===== config.mk =====
export PLATFORM = ihp-sg13g2
export DESIGN_NAME = icache_ctrl
export DESIGN_NICKNAME = d
export VERILOG_FILES = /design/src/rtl/icache_ctrl.sv
export SDC_FILE = /design/constraint.sdc
export NUM_CORES = 1
export LEC_CHECK = 0
export ABC_AREA = 1
export BUFFER_PORTS_ARGS = -buffer_cell sg13g2_buf_2
export CORE_MARGIN = 18
export CORE_UTILIZATION = 50
export DETAILED_ROUTE_END_ITERATION = 6
export PLACE_DENSITY = 0.69
export SETUP_SLACK_MARGIN = 0.15
export SKIP_CTS_REPAIR_TIMING = 1
export SYNTH_ARGS = -nofsm -noshare
export SYNTH_HDL_FRONTEND = slang
export SYNTH_SLANG_ARGS = --single-unit

===== constraint.sdc =====
create_clock -name CLK -period 2.65 [get_ports CLK]
set_input_delay 0.265 -clock CLK [delete_from_list [all_inputs] [get_ports CLK]]
set_output_delay 0.265 -clock CLK [all_outputs]
set_load 0.05 [all_outputs]

===== src/rtl/icache_ctrl.sv =====
// Direct-mapped, one-word-per-block instruction cache with single-word miss refill and one-cycle flush.
// Optional hit/miss counters are enabled by defining ICACHE_STATS_EN.
module icache_ctrl #(
    parameter int SETS   = 16,
    parameter int ADDR_W = 32
) (
    input  logic              CLK,
    input  logic              RST,
    input  logic              flush,
    input  logic              imemREN,
    input  logic [ADDR_W-1:0] imemaddr,
    output logic              ihit,
    output logic [ADDR_W-1:0] imemload,
    output logic              iREN,
    output logic [ADDR_W-1:0] iaddr,
    input  logic              iwait,
    input  logic [ADDR_W-1:0] iload
`ifdef ICACHE_STATS_EN
    ,
    output logic [31:0]       hit_count,
    output logic [31:0]       miss_count
`endif
);
    // state | meaning
    // IDLE  | serve hits combinationally, detect misses
    // FETCH | read request outstanding for maddr, waiting for iwait=0

    localparam int IDX_W = $clog2(SETS);
    localparam int TAG_W = ADDR_W - IDX_W - 2;

    typedef enum logic {IDLE, FETCH} state_t;

    state_t            state, state_n;
    logic [SETS-1:0]   valid;
    logic [TAG_W-1:0]  tags [SETS];
    logic [ADDR_W-1:0] data [SETS];
    logic [ADDR_W-1:0] maddr;

    logic [IDX_W-1:0]  req_idx, fill_idx;
    logic [TAG_W-1:0]  req_tag, fill_tag;
    logic              miss, fill;
    logic              unused_addr_bits;

    assign req_idx  = imemaddr[IDX_W+1:2];
    assign req_tag  = imemaddr[ADDR_W-1:IDX_W+2];
    assign fill_idx = maddr[IDX_W+1:2];
    assign fill_tag = maddr[ADDR_W-1:IDX_W+2];
    assign iaddr    = maddr;
    assign unused_addr_bits = ^imemaddr[1:0];

    always_comb begin
        state_n  = state;
        miss     = 1'b0;
        fill     = 1'b0;
        ihit     = 1'b0;
        imemload = '0;
        iREN     = 1'b0;
        case (state)
            IDLE: begin
                ihit = imemREN && !flush && valid[req_idx] && (tags[req_idx] == req_tag);
                miss = imemREN && !ihit && !flush;
                if (ihit)
                    imemload = data[req_idx];
                if (miss)
                    state_n = FETCH;
            end
            FETCH: begin
                iREN = 1'b1;
                // A flush in the same cycle as the returning word discards it.
                fill = !iwait && !flush;
                if (!iwait)
                    state_n = IDLE;
            end
            default: state_n = IDLE;
        endcase
        if (flush)
            state_n = IDLE;
    end

    always_ff @(posedge CLK) begin
        if (RST) begin
            state <= IDLE;
            maddr <= '0;
            valid <= '0;
            for (int i = 0; i < SETS; i++) begin
                tags[i] <= '0;
                data[i] <= '0;
            end
        end else begin
            state <= state_n;
            if (flush) begin
                valid <= '0;
                maddr <= '0;
            end else if (miss) begin
                maddr <= {imemaddr[ADDR_W-1:2], 2'b00};
            end
            if (fill) begin
                valid[fill_idx] <= 1'b1;
                tags[fill_idx]  <= fill_tag;
                data[fill_idx]  <= iload;
            end
        end
    end

`ifdef ICACHE_STATS_EN
    // Counters survive flush; only RST clears them.
    always_ff @(posedge CLK) begin
        if (RST) begin
            hit_count  <= '0;
            miss_count <= '0;
        end else begin
            if (ihit)
                hit_count <= hit_count + 32'd1;
            if (miss)
                miss_count <= miss_count + 32'd1;
        end
    end
`endif

endmodule


===== ihp-sg13g2_excerpts/config.mk =====
# From ihp-sg13g2/config.mk (excerpt)
# A value set with ?= is a default, which the design's own settings replace.
export DONT_USE_CELLS += \
sg13g2_lgcp_1 \
sg13g2_sighold \
sg13g2_slgcp_1 \
sg13g2_dfrbp_2
export IO_PLACER_V ?= Metal2
export IO_PLACER_H ?= Metal3
export CORE_MARGIN ?= 17.5
export PLACE_DENSITY ?= 0.65
export MIN_ROUTING_LAYER    ?= Metal2
export MAX_ROUTING_LAYER    ?= Metal5

===== ihp-sg13g2_excerpts/tech.lef =====
# From ihp-sg13g2/lef/sg13g2_tech.lef (excerpt)
LAYER Metal2
  TYPE ROUTING ;
  DIRECTION VERTICAL ;
  PITCH 0.48 ;
  WIDTH 0.20 ;
END Metal2
LAYER Metal3
  TYPE ROUTING ;
  DIRECTION HORIZONTAL ;
  PITCH 0.42 ;
  WIDTH 0.20 ;
END Metal3
LAYER Metal4
  TYPE ROUTING ;
  DIRECTION VERTICAL ;
  PITCH 0.48 ;
  WIDTH 0.20 ;
END Metal4
LAYER Metal5
  TYPE ROUTING ;
  DIRECTION HORIZONTAL ;
  PITCH 0.42 ;
  WIDTH 0.20 ;
END Metal5
# From ihp-sg13g2/lef/sg13g2_stdcell.lef (excerpt)
SITE CoreSite
  CLASS CORE ;
  SIZE 0.48 BY 3.78 ;
END CoreSite

===== ihp-sg13g2_excerpts/setRC.tcl =====
# From ihp-sg13g2/setRC.tcl (excerpt)
# Resistance in kohm and capacitance in pF, per um of wire. Final timing uses extracted values instead.
set_layer_rc -layer Metal2 -resistance 2.53519E-03 -capacitance 1.69121E-04
set_layer_rc -layer Metal3 -resistance 1.54329E-03 -capacitance 1.82832E-04
set_layer_rc -layer Metal4 -resistance 6.31424E-04 -capacitance 1.66454E-04
set_layer_rc -layer Metal5 -resistance 6.84051E-04 -capacitance 8.57431E-05
set_wire_rc -signal -resistance 2.07259E-03 -capacitance 1.73072E-04
set_wire_rc -clock -resistance 2.48603E-03 -capacitance 1.44812E-04

===== ihp-sg13g2_excerpts/cells.lib =====
/* An excerpt, not the whole library; the values are those that the flow read. Cells: for some kinds
   of gate, the type with the most total area after synthesis (run 1). Some cells of the worst setup
   path after layout (run 1) are included. Some of that path's arcs have their delay table, in full.
   The other tables are samples, cut to their first index points. Everything else is left out. */
/* ihp-sg13g2/lib/sg13g2_stdcell_typ_1p20V_25C.lib */
library (sg13g2_stdcell_typ_1p20V_25C) {
  delay_model : table_lookup;
  capacitive_load_unit (1,pf);
  leakage_power_unit : "1pW";
  time_unit : "1ns";
  voltage_unit : "1V";
  nom_temperature : 25;
  nom_voltage : 1.2;
  operating_conditions (sg13g2_stdcell_typ_1p20V_25C) {
    process : 1;
    temperature : 25;
    voltage : 1.2;
  }
  lu_table_template (TIMING_DELAY_7x7ds1) {
    variable_1 : input_net_transition;
    variable_2 : total_output_net_capacitance;
  }
  power_lut_template (passive_POWER_7x1ds1) {
    variable_1 : input_transition_time;
  }
  cell (sg13g2_a21oi_1) {
    area : 9.072;
    cell_leakage_power : 114.477;
    pin (Y) {
      direction : "output";
      function : "!((A1*A2)+B1)";
      max_capacitance : 0.3;
    }
    pin (A1) {
      direction : "input";
      capacitance : 0.00301392;
    }
    pin (A2) {
      direction : "input";
      capacitance : 0.00304949;
    }
    pin (B1) {
      direction : "input";
      capacitance : 0.00287829;
    }
  }
  cell (sg13g2_buf_1) {
    area : 7.2576;
    pin (X) {
      direction : "output";
      function : "A";
      max_capacitance : 0.3;
      timing () {
        related_pin : "A";
        timing_sense : positive_unate;
        timing_type : combinational;
        cell_fall (TIMING_DELAY_7x7ds1) {
          index_1 ("0.0186, 0.0966, 0.174, 0.3294, 0.6408, 1.263, 2.5074");
          index_2 ("0.001, 0.0234, 0.039, 0.0648, 0.108, 0.18, 0.3");
          values ( \
            "0.0526983, 0.107891, 0.142774, 0.200168, 0.296146, 0.455843, 0.722237", \
            "0.0854813, 0.142136, 0.177085, 0.234525, 0.330515, 0.491617, 0.756459", \
            "0.105421, 0.163464, 0.198522, 0.256115, 0.352066, 0.511884, 0.778005", \
            "0.132725, 0.194589, 0.229552, 0.287209, 0.383192, 0.54323, 0.809102", \
            "0.16867, 0.237272, 0.27227, 0.32979, 0.425438, 0.585066, 0.851331", \
            "0.212305, 0.292907, 0.329177, 0.387075, 0.482603, 0.641712, 0.908017", \
            "0.262584, 0.362418, 0.402889, 0.463657, 0.559591, 0.719389, 0.985341" \
          );
        }
      }
    }
    pin (A) {
      direction : "input";
      capacitance : 0.00226339;
    }
  }
  cell (sg13g2_dfrbpq_1) {
    area : 48.9888;
    cell_leakage_power : 510.516;
    pin (Q) {
      direction : "output";
      function : "IQ";
      max_capacitance : 0.3;
    }
    pin (CLK) {
      direction : "input";
      capacitance : 0.00276968;
      internal_power () {
        rise_power (passive_POWER_7x1ds1) {
          index_1 ("0.0186, 0.0966");
          values ( \
            "0.0110468, 0.0106605" \
          );
        }
      }
    }
    pin (D) {
      direction : "input";
      capacitance : 0.00141962;
    }
    pin (RESET_B) {
      direction : "input";
      capacitance : 0.00508666;
    }
    ff (IQ,IQN) {
      clear : "RESET_B'";
      clocked_on : "CLK";
      next_state : "D";
    }
  }
  cell (sg13g2_inv_4) {
    area : 10.8864;
    pin (Y) {
      direction : "output";
      function : "!(A)";
      max_capacitance : 1.2;
      timing () {
        related_pin : "A";
        timing_sense : negative_unate;
        timing_type : combinational;
        cell_rise (TIMING_DELAY_7x7ds1) {
          index_1 ("0.0186, 0.0966, 0.174, 0.3294, 0.6408, 1.263, 2.5074");
          index_2 ("0.001, 0.0936, 0.156, 0.2592, 0.432, 0.72, 1.2");
          values ( \
            "0.01671, 0.0844096, 0.127816, 0.19952, 0.319393, 0.519524, 0.852236", \
            "0.031066, 0.126824, 0.17191, 0.243966, 0.363921, 0.563875, 0.897199", \
            "0.0379709, 0.16034, 0.210845, 0.285806, 0.406411, 0.6062, 0.939507", \
            "0.0459545, 0.212193, 0.275806, 0.363018, 0.491678, 0.694287, 1.02737", \
            "0.0547583, 0.287164, 0.373185, 0.487323, 0.642389, 0.864387, 1.20605", \
            "0.0626853, 0.384039, 0.507319, 0.662527, 0.868879, 1.14411, 1.53181", \
            "0.0663318, 0.503964, 0.678712, 0.903827, 1.19042, 1.56368, 2.05668" \
          );
        }
      }
    }
    pin (A) {
      direction : "input";
      capacitance : 0.0112211;
    }
  }
  cell (sg13g2_nand2_1) {
    area : 7.2576;
    cell_leakage_power : 81.2456;
    pin (Y) {
      direction : "output";
      function : "!(A*B)";
      max_capacitance : 0.3;
    }
    pin (A) {
      direction : "input";
      capacitance : 0.00288593;
    }
    pin (B) {
      direction : "input";
      capacitance : 0.00297812;
    }
  }
  cell (sg13g2_o21ai_1) {
    area : 9.072;
    cell_leakage_power : 126.64;
    pin (Y) {
      direction : "output";
      function : "!((A1+A2)*B1)";
      max_capacitance : 0.3;
    }
    pin (A1) {
      direction : "input";
      capacitance : 0.00337155;
    }
    pin (A2) {
      direction : "input";
      capacitance : 0.0033406;
    }
    pin (B1) {
      direction : "input";
      capacitance : 0.00320963;
    }
  }
}

=== Use of the excerpt's cells after synthesis (run 1) ===
{| class="wikitable"
|+ Cells by type
! cell type !! count !! area (um^2)
|-
| dfrbpq_1 || 975 || 47764.1
|-
| o21ai_1 || 1296 || 11757.3
|-
| nand2_1 || 1266 || 9188.1
|-
| a21oi_1 || 268 || 2431.3
|-
| buf_1 || 274 || 1988.6
|-
| inv_4 || 1 || 10.9
|-
| other types (26) || 1662 || 16389.3
|-
| total || 5742 || 89529.6
|}

=== Slew, load and delay along the final worst setup path (run 1) ===
Extracted parasitics: loads include the wires, and delays are computed at the effective capacitance, not at the whole load.

* Kind: input port to output port
* Input arrival: 0.2650 ns

{| class="wikitable"
|+ Arc by arc
! cell type !! pins !! edges !! wire delay to the input (ns) !! input transition (ns) !! output load (pF) !! cell delay (ns)
|-
| buf_4 || A->X || fall->fall || 0.0001 || 0.0002 || 0.0586 || 0.0912
|-
| inv_4 || A->Y || fall->rise || 0.0034 || 0.0590 || 0.0333 || 0.0527
|-
| buf_4 || A->X || rise->rise || 0.0003 || 0.0465 || 0.0744 || 0.1427
|-
| buf_2 || A->X || rise->rise || 0.0054 || 0.0904 || 0.0099 || 0.1043
|-
| buf_2 || A->X || rise->rise || 0.0001 || 0.0340 || 0.0423 || 0.1267
|-
| buf_1 || A->X || rise->rise || 0.0005 || 0.0948 || 0.0048 || 0.0934
|-
| nand3b_1 || C->Y || rise->fall || 0.0001 || 0.0317 || 0.0049 || 0.0882
|-
| nand3_1 || A->Y || fall->rise || 0.0000 || 0.0674 || 0.0050 || 0.0541
|-
| nand3_1 || A->Y || rise->fall || 0.0000 || 0.0443 || 0.0108 || 0.1133
|-
| nand3_1 || C->Y || fall->rise || 0.0001 || 0.1109 || 0.0158 || 0.1185
|-
| nand4_1 || C->Y || rise->fall || 0.0004 || 0.0957 || 0.0065 || 0.1489
|-
| nor2_1 || A->Y || fall->rise || 0.0001 || 0.1104 || 0.0068 || 0.1042
|-
| nand2_2 || B->Y || rise->fall || 0.0001 || 0.0794 || 0.0066 || 0.0656
|-
| nor2_2 || A->Y || fall->rise || 0.0000 || 0.0432 || 0.0119 || 0.0804
|-
| nand3b_1 || C->Y || rise->fall || 0.0002 || 0.0696 || 0.0150 || 0.1636
|-
| buf_4 || A->X || fall->fall || 0.0005 || 0.1504 || 0.0372 || 0.1423
|-
| buf_16 || A->X || fall->fall || 0.0016 || 0.0457 || 0.1368 || 0.0971
|-
| buf_16 || A->X || fall->fall || 0.0028 || 0.0420 || 0.0568 || 0.0840
|-
| buf_1 || A->X || fall->fall || 0.0010 || 0.0267 || 0.0077 || 0.0725
|-
| nor2b_2 || A->Y || fall->rise || 0.0001 || 0.0329 || 0.0116 || 0.0667
|-
| buf_8 || A->X || rise->rise || 0.0002 || 0.0660 || 0.0520 || 0.0987
|}

* Data arrival time: 2.3921 ns
* Required time: 2.3850 ns
* Path slack: -0.0071 ns

==> results by group, run 1 <==
Outcome
  – Outcome: finished, violations left
  – Failing checks: max-fanout violations, negative setup slack

GRT
  – Gr ovfl total: 0
  – Overall Global Routing Usage: 13.1%
  – Largest net degree at the start of global routing: 17
  – Vias in the first global route: 43,500
  – First-pass GRT wire length: 323 mm
  – Initial antenna violation count: 0

Layout
  – Fin cells: 7,381
  – Final instance area: 0.108 sq mm
  – Share of layout cells above drive strength 1: 10.0%
  – Commonest non-fill, non-tap cell in the layout: o21ai_1
  – Fillers: 9,287
  – Footprint of the multi-input gates: between 0.03 and 0.04 sq mm
  – Antenna fix cells: 0
  – Layout Area Growth over Synthesis: 21.0%
  – Register Area: approximately 0.048 sq mm
  – Total Nets Final: 7,445
  – Most frequent cells in the layout: 1,296 x o21ai_1, 1,262 x nand2_1, 975 x dfrbpq_1, 975 x tiehi, 620 x buf_1

Place
  – # port buffers: 130
  – DP Area: approximately 0.1 sq mm
  – Pre-CTS WS: -0.264 ns
  – Gpl congestion: around 0.48
  – Placed cells: 7,166
  – Post-DP HPWL: around 170 mm

Logic synthesis
  – Yosys Warn Count: 1
  – Cell count after synthesis: 5,742
  – FF+latch count, synth: between 900 and 1,000
  – Post-synthesis xor/xnor area fraction: 0.0324%
  – Post-Syn Area per Cell: ~16 sq um
  – Post-synthesis mux area share: 0.365%
  – Area share of the largest cell type after synthesis: 53.4%
  – Post-synth top area cell: dfrbpq_1
  – Largest family of logic cells by synthesized area: simple AND/OR/NAND/NOR gates
  – Simple-Gate Fraction of Synth Area: roughly 20%
  – Register area share after synthesis: 53.4%
  – Synth cell types: 32
  – Compound-gate portion of the synthesized area: 16.0%
  – Synth Cell Area: 0.0895 sq mm
  – Largest cells by area after synthesis: dfrbpq_1 53%, o21ai_1 13%, nand2_1 10%
  – Top FF cell, synth: dfrbpq_1

Critical path
  – Startpoint types: input pin
  – WP data required: ~2.4 ns
  – Crit Path Max Fanout: 8
  – Crit path DAT: around 2.4 ns
  – R2R Path Start: state
  – Worst setup startpoint: imemaddr[2]
  – Critical path class: input pin to output port
  – Crit. End Element: output port

STA
  – Highest clock rate: 0.376 GHz
  – Fin. Hold Viols: 0
  – Worst-Margin Slew: 0.817 ns
  – Final Max Tran Viols: 0
  – Unrepaired setup endpoints after global routing: true
  – Minimum clock period: around 2.7 ns
  – Final period utilization: 100%
  – Max-fanout violation count: 1
  – Final setup viols: 2
  – Slew headroom: 67.4%
  – Worst Setup Slack, final: -0.00709 ns
  – Post-Route Skew: 0.0124 ns

Die
  – CORE AREA: 0.177 sq mm
  – Initial Util: about half
  – Well Taps: 0
  – Die Area: between 0.2 and 0.25 sq mm
  – Die extent in y: between 400 and 500 microns
  – Die W: approximately 460 microns
  – # IOs: approximately 140
  – # rows: about 110

Power
  – Lkg Pwr: about 4900 nW
  – Int Power: about 0.030 W
  – Switch share: 16.8%
  – Clock power share: 39.8%
  – Share of total power in sequential cells: 54.8%
  – Power density over the cells: 336 mW/mm^2
  – Peak supply drop: 0.0169 V
  – Comb pwr share: 5.3%
  – Net Sw Power: 0.00614 W

Clock tree
  – CTS buffer count: 171
  – CTS tree: built
  – Clock transition at path regs: about 0.02 ns
  – CTS max path bufs: 4
  – Clock sink total: 975
  – Worst skew pair latency: 0.41 ns
  – H-tree Lvls: 5
  – Clock root buffer: buf_16

Route
  – DR iter-0 viols: between 2,000 and 3,000
  – Vias: 43,800
  – Total detailed-routing wirelength: ~220 mm
  – Antenna Nets Post-Route: 0
  – DRC violations left: 0
  – Via/cell ratio: 5.93
  – TritonRoute pass-1 iters: 5
  – WL/cell: 29.7 microns

Flow run
  – Max capacitance violation total: 0

Hold path
  – Hold_sp: iload[24]
  – Hold Crit Class: input pin to flop
## cell families after synthesis
group	after synthesis
AND/OR/NAND/NOR	2228
XOR/XNOR	2
buffers and inverters	941
multiplexers	18
AO/OA/AOI/OAI	1576
flip-flops	975
other	2
## stage by stage
stage / hold WS (ns) / total power, W / util, % / setup TNS [ns]
after floorplan: 0.265 / 0.0214 / - / 0
after global placement: 0.275 / 0.0220 / 55.8 / -1.43
after detailed placement: 0.278 / 0.0220 / 55.8 / -7.16
after CTS: -0.0666 / 0.0363 / 60.4 / -7.83
after global routing: 0.00362 / 0.0371 / 61.1 / -3.75
final: 0.0827 / 0.0364 / 61.1 / -0.0134
## power groups by stage
stage | logic, W | clock network, W | registers [W]
3_5_place_dp | 0.00184 | 0 | 0.0201
5_1_grt | 0.00212 | 0.0150 | 0.0200
4_1_cts | 0.00185 | 0.0145 | 0.0200
3_3_place_gp | 0.00182 | 0 | 0.0201
2_1_floorplan | 0.00123 | 0 | 0.0202
6_report | 0.00195 | 0.0145 | 0.0200
## routing by layer
layer	track usage, %	routed length (microns)	up-vias	part of all wire (%)
Metal5	0	86	-	0.039
Metal4	0.511	11500	13	5.3
Metal3	22.1	101000	1538	46
Metal2	30.4	107000	20400	49
Metal1	-	-	21900	-
## worst paths after layout
check | cells after the start | slack, ns | endpoint
hold reg to reg | 2 | 0.28 | data[14][11]
setup / recovery | 21 | -0.007 | imemload[29]
setup reg to reg | 10 | 0.28 | tags[10][10]
hold / removal | 3 | 0.08 | data[9][24]
## critical path: stages
cell and delay, ns:
buf_4 0.09, inv_4 0.05, buf_4 0.14, buf_2 0.10, buf_2 0.13, buf_1 0.09
nand3b_1 0.09, nand3_1 0.05, nand3_1 0.11, nand3_1 0.12, nand4_1 0.15, nor2_1 0.10
nand2_2 0.07, nor2_2 0.08, nand3b_1 0.16, buf_4 0.14, buf_16 0.10, buf_16 0.08
buf_1 0.07, nor2b_2 0.07, buf_8 0.10
## cell type report
type / instances / share of cell area, %
tie: 977 / 6.54
sequential: 975 / 44.1
clock buffer: 177 / 7.41
clock inverter: 1 / 0.00502
multi-input combinational: 3824 / 30.5
inverter: 413 / 2.14
timing repair buffer: 1014 / 9.36
## state kept, by name, summed over array words and instances, names as in the netlist
register and cells:
data 512, iaddr 30, state 1, tags 416, valid 16
## cell usage after synthesis, types with 15 or more instances
library cell / n
mux2_1: 18
buf_4: 51
nor2b_1: 15
nor2b_2: 57
buf_1: 274
nand2b_1: 179
nor2_2: 23
nand2_1: 1266
o21ai_1: 1296
buf_16: 34
a21oi_1: 268
inv_2: 26
nand2_2: 60
dfrbpq_1: 975
nand3b_1: 32
inv_1: 385
buf_2: 122
nor2_1: 109
buf_8: 47
nand3_1: 474
(Power assumes the default switching activity.)
==> run 2: changes to the inputs <==
--- a/config.mk
+++ b/config.mk
@@ -5,7 +5,6 @@
 export SDC_FILE = /design/constraint.sdc
 export NUM_CORES = 1
 export LEC_CHECK = 0
-export ABC_AREA = 1
 export BUFFER_PORTS_ARGS = -buffer_cell sg13g2_buf_2
 export CORE_MARGIN = 18
 export CORE_UTILIZATION = 50
==> run 2 against run 1 <==
Effect of this change: the flow still finishes with violations (max-fanout violations, negative setup slack); global-route usage shrank 0.32 points; routed wire length shrank 9.7%; synthesized cell count shrank 30%; register-to-register slack gained 0.09 ns; first-iteration DRC count shrank 1.8%.
==> results by group, run 2 <==
STA
  – Fin. Hold Viols: 0 (unchanged)
  – Minimum clock period: 2.73 ns (+0.0765 ns)
  – Final setup viols: 33 (+31)
  – Final Max Tran Viols: 0 (unchanged)
  – Slew headroom: 71.5% (+4.0 points)
  – Final period utilization: 103% (+2.9 points)
  – Highest clock rate: 0.366 GHz (-2.8%)
  – Max-fanout violation count: 1 (unchanged)
  – Unrepaired setup endpoints after global routing: true
  – Post-Route Skew: 0.0321 ns (+0.0197 ns)
  – Worst-Margin Slew: 0.715 ns (-0.101 ns)
  – Worst Setup Slack, final: -0.0836 ns (-0.0765 ns)

Power
  – Power density over the cells: 353 mW/mm^2 (+5.0%)
  – Lkg Pwr: 4570 nW (-7.7%)
  – Tot Pwr: 0.0360 W (-1.2%)
  – Peak supply drop: 0.0126 V (-26%)

Critical path
  – Slowest CP cell: buf_1
  – Most frequent CP cell: buf_1
  – Worst setup startpoint: imemaddr[4]
  – Worst Reg-to-Reg Cells: 9 (-1)
  – CP top delay family: buffers and inverters
  – Levels on crit path: 10 (-52%)
  – WP data required: 2.38 ns (about the same)
  – Crit Path Max Fanout: 8 (unchanged)
  – Critical path class: input pin to output port
  – R2r endpoint: tags[6][21]
  – Crit-path max cell delay: 0.41 ns (+0.25 ns)
  – Crit path DAT: 2.47 ns (+0.08 ns)
  – Worst path cell trace: buf_2 -> buf_4 -> buf_8 -> buf_1 -> buf_1 -> buf_1 -> mux4_1 -> mux4_1 -> nor2b_2 -> buf_8
  – R2R Path Start: state
  – R2R Setup Slk: 0.37 ns (+0.09 ns)
  – Critical Path End: imemload[26]
  – Startpoint types: input pin
  – Crit. End Element: output port
  – WP buf/inv: 7 (-4)

Die
  – Initial Util: 50.3% (-0.15 points)
  – Die extent in y: 443 microns (-3.6%)
  – Die Area: 0.196 sq mm (-7.1%)
  – Die W: 443 microns (-3.6%)
  – CORE AREA: 0.164 sq mm (-7.4%)
  – # IOs: 135 (unchanged)
  – Well Taps: 0 (unchanged)
  – # rows: 107 (-3.6%)

Clock tree
  – H-tree Lvls: 5 (unchanged)
  – CTS buffer count: 171 (unchanged)
  – Worst skew pair latency: 0.43 ns (+0.02 ns)
  – Clock transition at path regs: 0.02 ns (about the same)
  – CTS tree: built
  – Clock root buffer: buf_16
  – Clock sink total: 975 (unchanged)
  – CTS max path bufs: 4 (unchanged)

GRT
  – Initial antenna violation count: 1 (+1)
  – Largest net degree at the start of global routing: 17 (unchanged)
  – Gr ovfl total: 0 (unchanged)
  – Overall Global Routing Usage: 12.8% (-0.32 points)
  – First-pass GRT wire length: 288 mm (-11%)
  – Vias in the first global route: 35,400 (-19%)

Logic synthesis
  – Area share of the largest cell type after synthesis: 57.8% (+4.5 points)
  – Post-Syn Area per Cell: 20.5 sq um (+31%)
  – Post-synth top area cell: dfrbpq_1
  – Yosys Warn Count: 1 (unchanged)
  – Synth Cell Area: 0.0826 sq mm (-7.7%)
  – Synth cell types: 35 (+9.4%)
  – Register area share after synthesis: 57.8% (+4.5 points)
  – Count leader, synth: dfrbpq_1
  – Cell count after synthesis: 4,038 (-30%)
  – Top post-synthesis cells by count: 975 x dfrbpq_1, 962 x a22oi_1, 932 x inv_1
  – Largest cells by area after synthesis: dfrbpq_1 58%, a22oi_1 13%, mux4_1 12%
  – FF+latch count, synth: 975 (unchanged)
  – Top FF cell, synth: dfrbpq_1

Route
  – Via/cell ratio: 6.43 (+8.5%)
  – DR iter-0 viols: 2,608 (-1.8%)
  – TritonRoute pass-1 iters: 5 (unchanged)
  – Total detailed-routing wirelength: 198 mm (-9.7%)
  – Vias: 35,700 (-18%)
  – Antenna Nets Post-Route: 0 (unchanged)
  – WL/cell: 35.7 microns (+20%)
  – DRC violations left: 0 (unchanged)

Layout
  – Max FFs per register: 512 (unchanged)
  – Commonest non-fill, non-tap cell in the layout: tiehi
  – Share of layout cells above drive strength 1: 9.09% (-0.91 points)
  – Layout Area Growth over Synthesis: 23.4%
  – Most frequent cells in the layout: 975 x tiehi, 974 x dfrbpq_1, 962 x a22oi_1
  – Total Nets Final: 5,611 (-25%)
  – Final Util: 62.1% (+1.0 points)
  – Antenna fix cells: 0 (unchanged)
  – Biggest register: data

Flow run
  – Max capacitance violation total: 0 (unchanged)

Outcome
  – Outcome: finished, violations left
  – Failing checks: max-fanout violations, negative setup slack

Place
  – # port buffers: 130 (unchanged)
  – Post-DP HPWL: 147 mm (-11%)
  – Gpl congestion: 0.488 (+2.2%)

Hold path
  – Hold Crit Class: input pin to flop
-- run 2: cell count changes in the layout (fill, tap and decap cells not counted), moves of 101 or more --
cell      change
nand2b_1    -172
a22oi_1     +957
buf_1       -109
mux4_1      +268
o21ai_1    -1263
inv_1       +548
nor2_1      -101
a21oi_1     -247
nand2_1    -1252
nand3_1     -436
-- run 2: worst min path at each step --
stage | start | endpoint | depth (start not counted)
floorplan | valid[11] | valid[11] | 1
global placement | valid[5] | valid[5] | 1
detailed placement | valid[10] | valid[10] | 1
CTS | iload[6] | data[1][6] | 3
global route | iload[17] | data[5][17] | 3
finish | iload[29] | data[0][29] | 3
-- run 2: tightest hold or removal path: cells and delay by family --
kind | cells | cell delay, ns
buffers and inverters | 2 | 0.11
AO/OA/AOI/OAI | 1 | 0.07
-- run 2: final cells by class --
type | count | area, sq um
Clock buffer | 177 | 8030
Clock inverter | 1 | 5.44
Fill cell | 7836 | 62300
Inverter | 934 | 5090
Multi-Input combinational cell | 1656 | 25700
Sequential cell | 975 | 47800
Tie cell | 977 | 7090
Timing Repair Buffer | 827 | 8250
-- run 2: logic make-up (layout without fill, tap and decap cells) --
logic type | count (synthesis) | after routing | share of synthesized area [%]
buf+inv | 1405 | 1939 | 11.2
xor+xnor | 38 | 38 | 0.668
compound gates | 1032 | 1032 | 13.5
flops | 975 | 975 | 57.8
simple gates | 257 | 257 | 3.10
mux | 329 | 329 | 13.7
other cells | 2 | 977 | 0.0176
-- run 2: power by group --
part | internal [W] | switching (W)
clock network | 0.00972 | 0.00470
registers | 0.0200 | 0.0000314
logic | 0.000672 | 0.000903
-- run 2: routing by layer --
layer / wire, microns / GRT usage, % / vias up
Metal1: - / - / 17300
Metal2: 96700 / 30.3 / 17000
Metal3: 90900 / 21.2 / 1364
Metal4: 10200 / 0.347 / 32
Metal5: 183 / 0 / -
-- run 2: stage by stage --
| step | hold WS (ns) | std cells | TNS [ns] | setup slack (ns) | instance area (sq um) |
|---|---|---|---|---|---|
| detailed placement | 0.303 | 5338 | -6.31 | -0.262 | 92800 |
| finish | 0.0792 | 5547 | -2.12 | -0.0836 | 102000 |
| floorplan | 0.291 | 5013 | 0 | 0.492 | 89700 |
| CTS | -0.0613 | 5516 | -7.00 | -0.286 | 101000 |
| global placement | 0.299 | 5338 | -6.45 | -0.267 | 92800 |
| global route | 0.00163 | 5547 | -8.02 | -0.284 | 102000 |
